## config.mk

```make
export PLATFORM = ihp-sg13g2
export DESIGN_NAME = adc_packetizer
export DESIGN_NICKNAME = d
export VERILOG_FILES = /design/src/rtl/adc_packetizer.sv
export SDC_FILE = /design/constraint.sdc
export NUM_CORES = 1
export LEC_CHECK = 0
export ABC_AREA = 1
export BUFFER_PORTS_ARGS = -buffer_cell sg13g2_buf_4
export CORE_MARGIN = 20
export CORE_UTILIZATION = 55
export CTS_CLUSTER_SIZE = 4
export DETAILED_ROUTE_END_ITERATION = 10
export PLACE_DENSITY = 0.87
export SLEW_MARGIN = 20
export SYNTH_ARGS = -nofsm -noshare
export SYNTH_HDL_FRONTEND = slang
export SYNTH_SLANG_ARGS = --single-unit
```

## constraint.sdc

```tcl
create_clock -name clk -period 2.4 [get_ports clk]
set_input_delay 0.48 -clock clk [delete_from_list [all_inputs] [get_ports clk]]
set_output_delay 0.48 -clock clk [all_outputs]
set_load 0.02 [all_outputs]
```

## src/rtl/adc_packetizer.sv

```systemverilog
// adc_packetizer
//
// Captures CHANNELS parallel ADC samples on each adc_valid strobe (or, in
// test mode, a per-channel ramp), queues them in an internal FIFO and sends
// them out as fixed-size AXI4-Stream packets. m_tlast marks every
// pkt_size-th beat, so each packet carries exactly the latched size.
//
// Ports:
//   clk        - single clock for the whole block
//   resetn     - asynchronous active-low reset
//   enable     - level; rising edge starts capture, falling edge requests stop
//   test_mode  - sampled at start; 1 selects the ramp generator
//   pkt_size   - beats per packet, sampled at start (0 is treated as 1)
//   adc_valid  - one-cycle sample strobe
//   adc_data   - packed samples, channel k at [k*DATA_W +: DATA_W]
//   m_tdata    - stream data
//   m_tvalid   - stream valid
//   m_tready   - stream ready
//   m_tlast    - last beat of a packet
//   busy       - capture active or FIFO still holding data
//   overflow   - sticky; a sample was dropped because the FIFO was full
//   pkt_count  - packets completed on the output (tlast handshakes), wraps

module adc_packetizer #(
    parameter int DATA_W     = 16,
    parameter int CHANNELS   = 2,
    parameter int PKT_W      = 16,
    parameter int FIFO_DEPTH = 16
) (
    input  logic                       clk,
    input  logic                       resetn,
    input  logic                       enable,
    input  logic                       test_mode,
    input  logic [PKT_W-1:0]           pkt_size,
    input  logic                       adc_valid,
    input  logic [CHANNELS*DATA_W-1:0] adc_data,
    output logic [CHANNELS*DATA_W-1:0] m_tdata,
    output logic                       m_tvalid,
    input  logic                       m_tready,
    output logic                       m_tlast,
    output logic                       busy,
    output logic                       overflow,
    output logic [31:0]                pkt_count
);

    localparam int BEAT_W = CHANNELS * DATA_W;
    localparam int ADDR_W = $clog2(FIFO_DEPTH);
    localparam int CNT_W  = ADDR_W + 1;

    typedef enum logic [1:0] {
        ST_IDLE,
        ST_RUN,
        ST_FLUSH
    } state_t;

    // Capture-side state
    state_t             state_q, state_d;
    logic               enable_prev_q, enable_prev_d;
    logic [PKT_W-1:0]   size_q, size_d;
    logic               test_q, test_d;
    logic [PKT_W-1:0]   beat_cnt_q, beat_cnt_d;
    logic [DATA_W-1:0]  ramp_q, ramp_d;
    logic               overflow_q, overflow_d;

    // FIFO state; each entry is {tlast, data}
    logic [BEAT_W:0]    mem_q [FIFO_DEPTH];
    logic [ADDR_W-1:0]  wr_ptr_q, wr_ptr_d;
    logic [ADDR_W-1:0]  rd_ptr_q, rd_ptr_d;
    logic [CNT_W-1:0]   count_q, count_d;

    // Registered output stage and status
    logic               out_valid_q, out_valid_d;
    logic [BEAT_W-1:0]  out_data_q, out_data_d;
    logic               out_last_q, out_last_d;
    logic [31:0]        pkt_count_q, pkt_count_d;
    logic               busy_q, busy_d;

    // Combinational helpers
    logic               start;
    logic               capture;
    logic               fifo_full;
    logic               push;
    logic               pop;
    logic               beat_last;
    logic [BEAT_W-1:0]  test_beat;
    logic [BEAT_W:0]    wr_entry;
    logic [CNT_W-1:0]   remaining;

    // Ramp beat: channel k carries ramp + k, wrapping at 2^DATA_W.
    always_comb begin
        test_beat = '0;
        for (int k = 0; k < CHANNELS; k++) begin
            test_beat[k*DATA_W +: DATA_W] = ramp_q + DATA_W'(k);
        end
    end

    // Capture qualification. In FLUSH with the beat counter at 0 the packet
    // is already closed, so no new packet may be opened.
    always_comb begin
        start     = (state_q == ST_IDLE) && enable && !enable_prev_q;
        capture   = adc_valid &&
                    ((state_q == ST_RUN) ||
                     ((state_q == ST_FLUSH) && (beat_cnt_q != '0)));
        // Full uses the registered count only; a same-cycle pop does not
        // make room for the write.
        fifo_full = (count_q == CNT_W'(FIFO_DEPTH));
        push      = capture && !fifo_full;
        beat_last = (beat_cnt_q == size_q - PKT_W'(1));
        wr_entry  = {beat_last, (test_q ? test_beat : adc_data)};
        pop       = out_valid_q && m_tready;
    end

    // Control FSM next state, start-of-run latching and beat/ramp counters.
    always_comb begin
        state_d       = state_q;
        enable_prev_d = enable;
        size_d        = size_q;
        test_d        = test_q;
        beat_cnt_d    = beat_cnt_q;
        ramp_d        = ramp_q;
        overflow_d    = overflow_q;

        case (state_q)
            ST_IDLE: begin
                if (start) begin
                    state_d    = ST_RUN;
                    size_d     = (pkt_size == '0) ? PKT_W'(1) : pkt_size;
                    test_d     = test_mode;
                    beat_cnt_d = '0;
                    ramp_d     = '0;
                    overflow_d = 1'b0;
                end
            end
            ST_RUN: begin
                if (!enable) begin
                    state_d = ST_FLUSH;
                end
            end
            ST_FLUSH: begin
                if (beat_cnt_q == '0) begin
                    state_d = ST_IDLE;
                end else if (push && beat_last) begin
                    state_d = ST_IDLE;
                end
            end
            default: begin
                state_d = ST_IDLE;
            end
        endcase

        // A dropped beat advances neither counter, keeping packet size exact
        // and the ramp gap-free.
        if (capture) begin
            if (fifo_full) begin
                overflow_d = 1'b1;
            end else begin
                beat_cnt_d = beat_last ? '0 : beat_cnt_q + PKT_W'(1);
                ramp_d     = ramp_q + DATA_W'(1);
            end
        end
    end

    // FIFO pointers, occupancy and the registered output stage. The count
    // includes the entry presented on the output; it is only freed on the
    // handshake. The output register reloads from the registered memory, so
    // a beat written into an empty FIFO appears one cycle after its write.
    always_comb begin
        wr_ptr_d    = wr_ptr_q + ADDR_W'(push);
        rd_ptr_d    = rd_ptr_q + ADDR_W'(pop);
        count_d     = count_q + CNT_W'(push) - CNT_W'(pop);
        remaining   = count_q - CNT_W'(pop);
        out_valid_d = (remaining != '0);
        {out_last_d, out_data_d} = mem_q[rd_ptr_d];
        pkt_count_d = pkt_count_q + 32'(pop && out_last_q);
        busy_d      = (state_q != ST_IDLE) || (count_q != '0);
    end

    always_ff @(posedge clk or negedge resetn) begin
        if (!resetn) begin
            state_q       <= ST_IDLE;
            enable_prev_q <= 1'b0;
            size_q        <= PKT_W'(1);
            test_q        <= 1'b0;
            beat_cnt_q    <= '0;
            ramp_q        <= '0;
            overflow_q    <= 1'b0;
            wr_ptr_q      <= '0;
            rd_ptr_q      <= '0;
            count_q       <= '0;
            out_valid_q   <= 1'b0;
            out_data_q    <= '0;
            out_last_q    <= 1'b0;
            pkt_count_q   <= '0;
            busy_q        <= 1'b0;
        end else begin
            state_q       <= state_d;
            enable_prev_q <= enable_prev_d;
            size_q        <= size_d;
            test_q        <= test_d;
            beat_cnt_q    <= beat_cnt_d;
            ramp_q        <= ramp_d;
            overflow_q    <= overflow_d;
            wr_ptr_q      <= wr_ptr_d;
            rd_ptr_q      <= rd_ptr_d;
            count_q       <= count_d;
            out_valid_q   <= out_valid_d;
            out_data_q    <= out_data_d;
            out_last_q    <= out_last_d;
            pkt_count_q   <= pkt_count_d;
            busy_q        <= busy_d;
        end
    end

    // Storage needs no reset: the pointers and count define what is valid.
    always_ff @(posedge clk) begin
        if (push) begin
            mem_q[wr_ptr_q] <= wr_entry;
        end
    end

    assign m_tdata   = out_data_q;
    assign m_tvalid  = out_valid_q;
    assign m_tlast   = out_last_q;
    assign busy      = busy_q;
    assign overflow  = overflow_q;
    assign pkt_count = pkt_count_q;

endmodule
```

After elaboration in Yosys (flattened, before gate mapping):

Memories as Yosys holds them, arrays and structs flattened. A register that Yosys moved wholly into a read port is not among the register bits.
Cells that the tools add are included.

* logic and storage cells: 74
* memories kept: 1
* memory bits (writable): 528
* register bits: 100

Memories
* mem_q: depth 16, width 33, rd ports 1, clocked after Yosys merged registers in 1, write ports 1, RTL line 66 `logic [BEAT_W:0] mem_q [FIFO_DEPTH];`

* $add $sub $neg: 9
* equal/unequal tests: 7
* mux-type cells: 22
* reductions and logical operators: 22

Operators with widths (count)
* 16-bit 2-to-1 mux: 10
* 16-bit by 1-bit adder with 16-bit output (second input constant): 2
* 32-bit by 1-bit adder with 32-bit output: 1
* 16-bit logical NOT: 2
* 32-bit 2-to-1 mux: 1
* 16-bit equality test: 1
* 16-bit nonzero test: 1
* 16-bit by 1-bit subtractor with 16-bit output (second input constant): 1
* 5-bit nonzero test: 2
* 5-bit by 1-bit subtractor with 5-bit output: 2
* 4-bit by 1-bit adder with 4-bit output: 2
* 1-bit logical AND: 8
* 2-bit 2-to-1 mux: 4
* 1-bit 2-to-1 mux: 6
* 2-bit one-hot mux with 3 select lines: 1
* 5-bit by 1-bit adder with 5-bit output: 1
* 5-bit equality test (second input constant): 1
* 2-bit != test (second input constant): 2
* 1-bit logical NOT: 3
* 3-bit by 1-bit != test with 1-bit output (second input constant): 1
* 3-bit AND reduction: 1
* 2-bit by 1-bit equality test with 1-bit output (second input constant): 1
* 2-bit equality test (second input constant): 1
* 2-bit logical NOT: 1
* other kinds (3): 4

Logic depth before layout (Yosys ltp):

Gate-level depths: netlist of run 1.

* word-level depth: 9
* mapped depth: 24
* mapped depth without buffers: 20

Worst setup path before layout of run 1:

OpenSTA, ideal clock, no wires.

* path type: input port to flip-flop
* start point: in m_tready
* end point: reg pkt_count_q[31] (netlist: pkt_count[31])
* setup slack: 0.063 ns
* stages: 18
* buffers on the path: 5
* data arrival time: 2.219 ns
* path through: nand2_2 > buf_8 > nor3_2 > nand4_1 > buf_4 > nor3_2 > nand4_1 > buf_4 > nor3_2 > nand4_1 > buf_4 > nor3_2 > nand4_1 > buf_4 > nor2_2 > nand3_1 > nand2_2 > nand2_2

* longest elaborated chain between the ends: 3

Ends and longest elaborated chain
* from (decl): RTL line 39 `input logic m_tready,`
* 1-bit logical AND: RTL line 110 `pop = out_valid_q && m_tready;`
* 1-bit logical AND: RTL line 174 `pkt_count_d = pkt_count_q + 32'(pop && out_last_q);`
* 32-bit by 1-bit adder with 32-bit output: RTL line 174
* net pkt_count_d[31]: RTL line 75 `logic [31:0] pkt_count_q, pkt_count_d;`
* to (signal assigned): RTL line 209 `pkt_count_q <= pkt_count_d;`
* to (decl): RTL line 75

The timed path passes the listed nets, and every way through them passes these cells.
A chain may end at the register's enable or synchronous reset.

Worst setup path after layout of run 1:

* start point: reg beat_cnt_q[1]
* end point: reg beat_cnt_q[15]

* longest elaborated chain between the ends: 5
* elaborated cells on any way between the ends: 9
* those cells by class: 1 x add/sub; 1 x eq/ne; 3 x mux; 4 x reduce/logical

Ends and longest elaborated chain
* from (decl): RTL line 61 `logic [PKT_W-1:0] beat_cnt_q, beat_cnt_d;`
* from (signal assigned): RTL line 200 `beat_cnt_q <= beat_cnt_d;`
* parallel branches: the longest is 4 deep, another holds 16-bit by 1-bit adder with 16-bit output
* 16-bit 2-to-1 mux (*): RTL line 153 `if (capture) begin`
* net beat_cnt_d[15]: RTL line 61

Mark *: on every way through the listed nets, which the timed path passes.

==> run summary, run 1 <==
The run finished, with violations left. The checks that failed: fanout limit, setup timing. The total routing usage reported by global routing is 14.8%. The total of warnings raised by yosys came out at 1. The footprint of the flip-flops and latches is 32400 µm².

The initial antenna violation count is 0. From bottom edge to top edge, the die measures 362 µm. The setup path with the least slack is of type flip-flop to flip-flop. The antenna cell count came out at 0. In this run, CTS created clock tree buffers numbering 215.

The fraction of layout cells with a size suffix above 1 is 12.0%. TritonCTS built the clock tree. The worst setup path is launched from a flip-flop.

The gate count of the mapped netlist is 3354. The area of combinational cells with multiple inputs is 20300 µm². The number of iterations in the first detailed-routing pass came out at 5. The filler-free cell count of the finished design is 4382. For this design the top-level I/O count stands at 122. The horizontal die dimension is 362 µm.

The share of the Yosys chip area taken by registers is 56.9%. Setup violations remaining at the end of the flow were counted as 2. Summed over all layers, the global routing overflow is 0. In this run the critical register-to-register path is captured at beat_cnt_q[15]$_DFF_PN0_. The average instance area after synthesis came out at 17.0 µm². The max capacitance violation total is 0. The endpoint of the most critical setup path is beat_cnt_q[15]$_DFF_PN0_. The design area came out at 74200 µm². Dividing the detail-routed wire length by the instance count gives 36.6 µm. The largest fanout on the critical path is 5. The initial cell density of the core came out at 55.8%.

Power spread over the standard cell area amounts to 736 nW/µm². Data arrives at the worst endpoint at 2.71 ns. In this run the standard cell core region covers 102000 µm². The wire length after detailed routing is 160 mm.

The startpoint of the worst setup timing path is beat_cnt_q[1]$_DFF_PN0_. The buffer levels on the longest clock path came out at 4. The data required time at the worst endpoint is 2.67 ns. The count of input and output buffers came out at 121.

The floorplan has 84 rows. The tree is rooted in a sg13g2_buf_16. The count of antenna-violating nets left after detailed routing came out at 0. In this run the register-to-register setup slack is -0.03 ns.

For this design the static power due to leakage is 2540 nW. The worst setup skew after layout is 0.0236 ns. The clock net sink count came out at 661.

Across all setup checks in the final design, the least slack found is -0.0335 ns. Entering global routing, the biggest net connects 17 pins. The first-pass GRT wire length came out at 227 mm. In this run the number of H-tree levels came out at 5.

The number of global-route vias before repair came to 28600. The die area is 131000 µm². The max-fanout violation count came out at 1. The starting DRC count in detailed routing is 3066.

The total half-perimeter wirelength after legalization and detailed placement is 88.2 mm. The count of unresolved DRC violations after routing came out at 0. The number of distinct standard cells referenced by the synthesized netlist came out at 29.

The post-route minimum period is 2.43 ns. The detailed-route via count came out at 30600. The number of nets in the final layout came out at 4430. The area growth from synthesis to layout is 30.3%.

Static timing analysis puts the maximum clock frequency at 411 MHz. The actual slew at the worst max-slew pin is 0.669 ns. The max-slew violation total from the final report came out at 0.

At the end of routability-driven placement, the weighted congestion stood at 0.489. The depth of the worst register-to-register path came out at 16. The remaining max-slew budget at the tightest pin is 73.3%. The tightest hold path in the finished design has a slack of 0.180 ns.

The worst hold path belongs to the class input pin to flip-flop. The synthesized cell area is 57000 µm². The count of inserted tapcells is 0. The register clock-pin slew on the reported worst setup and hold paths came out at 0.02 ns.

Synthesis inferred 661 register bits. The average vias per placed instance is 6.98. The number of fillers in the final layout is 3455. The placed instance area came out at 63700 µm². VDD sags by at most 14.1 mV.

In the synthesized netlist the dominant register cell turns out to be sg13g2_dfrbpq_1. After detailed placement, the design holds a cell count of 4135. The worst register-to-register path begins at beat_cnt_q[1]$_DFF_PN0_. The insertion delay to the later sink of the worst-skew pair is 0.42 ns. The share of the clock period used by the worst path is 101%. The count of endpoints failing hold in the final timing report came out at 0. STA classifies the critical path endpoint as a flip-flop. The number of hold buffers added after CTS came out at 0.
-- cell usage in the layout, fill, tap and decap left out, drive strengths merged --
| cell | netlist | final |
|---|---|---|
| a21o | 1 | 1 |
| a21oi | 563 | 563 |
| a22oi | 1 | 1 |
| and2 | 4 | 4 |
| buf | 312 | 811 |
| dfrbpq | 661 | 661 |
| inv | 351 | 353 |
| mux2 | 232 | 232 |
| nand2 | 184 | 184 |
| nand2b | 12 | 12 |
| nand3 | 212 | 212 |
| nand3b | 2 | 2 |
| nand4 | 8 | 8 |
| nor2 | 327 | 327 |
| nor2b | 12 | 12 |
| nor3 | 17 | 17 |
| nor4 | 8 | 8 |
| o21ai | 365 | 365 |
| tiehi | 1 | 528 |
| xnor2 | 59 | 59 |
| xor2 | 22 | 22 |
-- synth_stat cells (all sizes together), types with 2 or more instances --
| cell | instances | area share [%] |
|---|---|---|
| a21oi | 563 | 9.0 |
| and2 | 4 | 0.064 |
| buf | 312 | 4.3 |
| dfrbpq | 661 | 57 |
| inv | 351 | 3.4 |
| mux2 | 232 | 7.4 |
| nand2 | 184 | 2.4 |
| nand2b | 12 | 0.21 |
| nand3 | 212 | 3.4 |
| nand3b | 2 | 0.045 |
| nand4 | 8 | 0.15 |
| nor2 | 327 | 4.2 |
| nor2b | 12 | 0.19 |
| nor3 | 17 | 0.40 |
| nor4 | 8 | 0.15 |
| o21ai | 365 | 5.8 |
| xnor2 | 59 | 1.5 |
| xor2 | 22 | 0.56 |
-- per-stage QoR --
step / TNS [ns] / setup WS (ns) / power [mW] / util (%)
finish: -0.0389 / -0.0335 / 54.6 / 72.7
global placement: 0 / 0.112 / 33.6 / 62.4
global route: -4.96 / -0.193 / 56.2 / 72.7
floorplan: 0 / 0.0629 / 29.4 / -
detailed placement: -0.0921 / -0.0507 / 34.1 / 62.4
CTS: -0.0578 / -0.0309 / 53.5 / 72.3
-- kinds of logic (layout without fill, tap and decap cells) --
group	Yosys count	after routing	share of synthesized area [%]
AOI/OAI and AO/OA	930	930	14.8
buffers and inverters	663	1164	7.67
other	1	528	0.0127
xor gates and xnor gates	81	81	2.06
muxes	232	232	7.39
and+or+nand+nor	786	786	11.2
DFF	661	661	56.9
-- what timing repair did --
action | CTS | global route
gates cloned | 0 | 0
endpoints found under the hold margin | 0 | 0
gates resized for setup | 10 | 62
setup buffers | 5 | 19
pin swaps | 1 | 14
endpoints found under the setup margin | 63 | 499
-- report_power, final --
group / internal [mW] / switching, mW
sequential: 20.3 / 1.51
clock: 13.3 / 5.01
combinational: 4.83 / 9.59
-- registers in the layout (all words and copies together) (netlist names) --
register       flops
mem_q            528
m_tdata           32
pkt_count         32
beat_cnt_q        16
ramp_q            16
size_q            16
count_q            5
rd_ptr_q           4
wr_ptr_q           4
state_q            2
busy               1
enable_prev_q      1
m_tlast            1
m_tvalid           1
overflow           1
test_q             1
-- how the worst min path moves through the flow --
stage                          startpoint  slack (ns)  cells past startpoint                      end
CTS                                enable        0.13                      1  enable_prev_q$_DFF_PN0_
global route                       enable        0.12                      1  enable_prev_q$_DFF_PN0_
global placement    wr_ptr_q[0]$_DFF_PN0_        0.27                      1    wr_ptr_q[0]$_DFF_PN0_
detailed placement  wr_ptr_q[0]$_DFF_PN0_        0.27                      1    wr_ptr_q[0]$_DFF_PN0_
finish                             enable        0.18                      1  enable_prev_q$_DFF_PN0_
floorplan            count_q[0]$_DFF_PN0_        0.26                      1     count_q[0]$_DFF_PN0_
-- worst max-delay path, cell delays in order, from the launching register on --
cell and delay, ns:
sg13g2_dfrbpq_1 0.27, sg13g2_nand2_1 0.18, sg13g2_nor3_2 0.16, sg13g2_nand2_1 0.12, sg13g2_nor2_1 0.14, sg13g2_inv_1 0.06
sg13g2_nor2_1 0.12, sg13g2_and2_1 0.14, sg13g2_nand2_1 0.09, sg13g2_nor2_1 0.17, sg13g2_inv_1 0.14, sg13g2_nor3_2 0.15
sg13g2_nand2_1 0.13, sg13g2_nor2_1 0.12, sg13g2_nand2_1 0.08, sg13g2_xor2_1 0.11, sg13g2_o21ai_1 0.11
-- final cells by class --
class                      count  share of cell area, %
clock inverter                 2                 0.0171
sequential                   661                   43.6
tie                          528                   5.16
clock buffer                 221                   13.5
inverter                     351                   2.59
multi-input combinational   2029                   27.4
timing repair buffer         590                   7.71
-- per-layer routing --
layer   wire (µm)  track usage [%]  vias up
Metal5        594                0        -
Metal4      23800             3.37       99
Metal3      59300             20.0     2828
Metal2      76600             38.2    14500
Metal1          -                -    13200
No activity file was read; power rests on OpenSTA's default activity.
==> run 2: changes to the inputs <==
- CELL_PAD_IN_SITES_DETAIL_PLACEMENT: default -> 1
- CELL_PAD_IN_SITES_GLOBAL_PLACEMENT: default -> 1
- CORE_UTILIZATION: 55 -> 45
- GPL_TIMING_DRIVEN: default -> 0
==> run 2 against run 1 <==
Compared with the run above:
- clock skew rose by 0.0041 ns
- the flow still finishes with violations (fanout limit, setup timing)
- clock power grew 3%
- register-to-register slack worse by 0.16 ns
- flip-flop and latch count unchanged
- largest power group unchanged
- utilization decreased by 11 points
==> run summary, run 2 (synthesis gave the netlist of run 1 again) <==
The number of standard-cell rows in the floorplan came out at 93 (was 84). The core region area is 125000 µm² (was 102000 µm²). The clock share of power was 32.1% (was 33.6%). The H-tree level count is 5 (unchanged). The share of power burned in registers is 37.2% (was 40.0%). The total of endpoints with negative setup slack in the final report came out at 146 (was 2). The cell at the root of the clock tree is sg13g2_buf_16 (unchanged).

The residual overflow from global routing came out at 0 (unchanged). The static leakage came to 3110 nW (was 2540 nW). The share of the clock period used by the worst path is 108% (was 101%). The Metal4 demand-to-capacity share in global routing is 5.86% (was 3.37%). The cell area power density was 771 nW/µm² (was 736 nW/µm²).

The layer with the highest usage was Metal2 (unchanged). Status: finished, violations left (unchanged). The first-pass GRT wire length came to 299 mm (was 227 mm). The depth of the worst register-to-register path came out at 17 (was 16). The Metal2 usage came out at 43.0% (was 38.2%). The element type at the critical path end is a flip-flop (unchanged). The clock tree from TritonCTS is built (unchanged). The chip height is 396 µm (was 362 µm).

The number of hold buffers added after CTS came to 0 (unchanged). The net switching component of the power was 20.2 mW (was 16.1 mW). The internal power contribution is 38.9 mW (was 38.5 mW). The actual slew at the worst max-slew pin came out at 0.456 ns (was 0.669 ns). The number of iterations in the first detailed-routing pass was 5 (unchanged). The classification of the worst-slack hold path is input pin to flip-flop (unchanged).

The horizontal die dimension came out at 396 µm (was 362 µm). The startpoint-to-endpoint class of the critical path is flip-flop to flip-flop (unchanged). The post-route minimum period came to 2.59 ns (was 2.43 ns). The total half-perimeter wirelength after legalization and detailed placement is 128 mm (was 88.2 mm). The insertion delay to the later sink of the worst-skew pair is 0.43 ns (was 0.42 ns).

The count of endpoints failing hold in the final timing report came out at 0 (unchanged). The arrival time of data at the critical path endpoint came to 2.87 ns (was 2.71 ns). The number of flip-flops under the largest register name came out at 528 (unchanged). The worst hold slack across all endpoints came out at 0.180 ns (about the same). Failing checks: fanout limit, setup timing (unchanged). The average detailed-routed wire length per instance is 52.4 µm (was 36.6 µm). The max-slew violation total from the final report was 0 (unchanged). The footprint of the flip-flops and latches is 32400 µm² (about the same).

The number of global-route vias before repair came to 31700 (was 28600). The total power draw was 59.1 mW (was 54.6 mW). The largest net degree at the start of global routing came out at 17 (unchanged). The register clock-pin slew on the reported worst setup and hold paths is 0.02 ns (about the same). The count of input and output buffers came to 121 (unchanged). The I/O pin count is 122 (unchanged). The fraction of power spent switching nets came out at 34.2% (was 29.5%). The die area came to 157000 µm² (was 131000 µm²). The worst setup margin was -0.192 ns (was -0.0335 ns). The nature of the critical path startpoint was a flip-flop (unchanged). The count of antenna-violating nets left after detailed routing came out at 0 (unchanged). The max-fanout violation count came to 1 (unchanged).

The buffer levels on the longest clock path came out at 4 (unchanged). The fraction of layout cells with a size suffix above 1 is 14.9% (was 12.0%). The number of fillers in the final layout was 7686 (was 3455). The maximum clock frequency is 386 MHz (was 411 MHz). The total routing usage reported by global routing is 17.5% (was 14.8%).

The number of stages on the worst hold path is 1 (unchanged). The most frequent standard cell in the layout excluding fill and tap cells was sg13g2_dfrbpq_1 (unchanged). The placed instance area came out at 64300 µm² (was 63700 µm²). The sum of negative setup slack came out at -6.46 ns (was -0.0389 ns). The total placed cells including tap cells is 4249 (was 4135). The average vias per placed instance was 7.57 (was 6.98). Most frequent cells in the layout: sg13g2_dfrbpq_1, sg13g2_a21oi_1, sg13g2_tiehi, sg13g2_buf_1, sg13g2_o21ai_1 (was sg13g2_dfrbpq_1, sg13g2_a21oi_1, sg13g2_tiehi, sg13g2_o21ai_1, sg13g2_inv_1).

The initial cell density of the core came to 45.6% (was 55.8%). The growth of design area from synthesis to finish came out at 34.6% (was 30.3%). The detailed-route via count came out at 34700 (was 30600). The largest vdd supply drop came out at 13.2 mV (was 14.1 mV). The number of nets in the final layout is 4623 (was 4430).

The antenna cell count is 0 (unchanged). The number of buffers created by CTS came to 215 (unchanged). The filler-free cell count of the finished design was 4575 (was 4382). The design area is 76600 µm² (was 74200 µm²).

The final RePlAce weighted congestion is 0.464 (was 0.489). Setup repair after global routing could not meet its margin everywhere. The data required time at the worst endpoint came out at 2.67 ns (about the same). The final design utilization came out at 61.4% (was 72.7%). The clock net sink count is 661 (unchanged). The worst setup skew after layout came out at 0.0277 ns (was 0.0236 ns).

The most flop-heavy register is mem_q (unchanged). The largest fanout on the critical path came out at 5 (unchanged). The routing usage on Metal3 is 23.6% (was 20.0%). The wire length after detailed routing came to 240 mm (was 160 mm).

The count of unresolved DRC violations after routing is 0 (unchanged). The initial antenna violation count was 1 (was 0). The max capacitance violation total is 0 (unchanged). The proportion of power drawn by combinational gates came out at 30.7% (was 26.4%).

The remaining max-slew budget at the tightest pin came out at 81.8% (was 73.3%). The starting DRC count in detailed routing is 4461 (was 3066). The count of inserted tapcells was 0 (unchanged).

The worst setup slack before clock tree synthesis came out at -0.712 ns (was -0.0507 ns). The area of combinational cells with multiple inputs came out at 20500 µm² (was 20300 µm²).
==> run 2: changes by cell type in the layout (fill, tap and decap cells not counted), moves of 9 or more <==
cell,before,now
sg13g2_a21oi_1,563,544
sg13g2_buf_1,345,437
sg13g2_nand2_1,163,143
sg13g2_nand2_2,21,41
sg13g2_buf_4,143,214
sg13g2_a21oi_2,0,19
sg13g2_inv_2,3,12
sg13g2_buf_2,87,108
sg13g2_inv_1,349,340
==> run 2: area by class of cell <==
| type | instances | share of cell area, % |
|---|---|---|
| buffer | 276 | 3.14 |
| multi-input combinational | 2029 | 26.8 |
| sequential | 661 | 42.3 |
| tie | 528 | 5.00 |
| timing repair buffer | 507 | 7.21 |
| clock buffer | 221 | 13.1 |
| clock inverter | 2 | 0.0166 |
| inverter | 351 | 2.53 |
==> run 2: layer usage <==
metal   routed length [µm]  vias up
Metal5                2540        -
Metal4               45000      249
Metal3               86000     3772
Metal2              106000    17100
Metal1                   -    13500
==> run 2: worst max-delay path, stage by stage, from the launching register on <==
cell	delay [ns]
sg13g2_dfrbpq_1	0.18
sg13g2_buf_2	0.15
sg13g2_nand2_2	0.12
sg13g2_nor3_2	0.23
sg13g2_nand2_2	0.15
sg13g2_nor2_1	0.19
sg13g2_inv_1	0.08
sg13g2_nor2_1	0.11
sg13g2_and2_1	0.14
sg13g2_nand2_1	0.09
sg13g2_nor2_1	0.12
sg13g2_inv_1	0.07
sg13g2_nor3_2	0.12
sg13g2_nand2_1	0.13
sg13g2_nor2_1	0.15
sg13g2_nand2_1	0.14
sg13g2_xor2_1	0.13
sg13g2_o21ai_1	0.15
==> run 2: path summary, 6_finish.rpt <==
check | start | end | slack, ns
min in group asynchronous | resetn | m_tdata[6]$_DFF_PN0_ | 0.63
worst min register to register | mem_q[6][15]$_DFFE_PP_ | mem_q[6][15]$_DFFE_PP_ | 0.29
worst max register to register | beat_cnt_q[1]$_DFF_PN0_ | beat_cnt_q[15]$_DFF_PN0_ | -0.19
worst min-delay path | enable | enable_prev_q$_DFF_PN0_ | 0.18
max in group asynchronous | resetn | ramp_q[0]$_DFF_PN0_ | 0.14
worst max-delay path | beat_cnt_q[1]$_DFF_PN0_ | beat_cnt_q[15]$_DFF_PN0_ | -0.19
==> run 2: power groups by stage <==
stage	combinational, mW	clock, mW	sequential, mW
after detailed placement	14.5	0	21.5
after global placement	12.9	0	21.4
final	18.2	19.0	22.0
after floorplan	8.02	0	21.4
after CTS	15.7	18.4	21.6
after global routing	18.9	19.2	22.1
==> run 2: what timing repair did <==
item / CTS / global route
pin swaps: 22 / 41
endpoints found under the hold margin: 0 / 0
setup endpoints to repair: 562 / 567
resized for setup: 166 / 226
setup buffers: 54 / 86
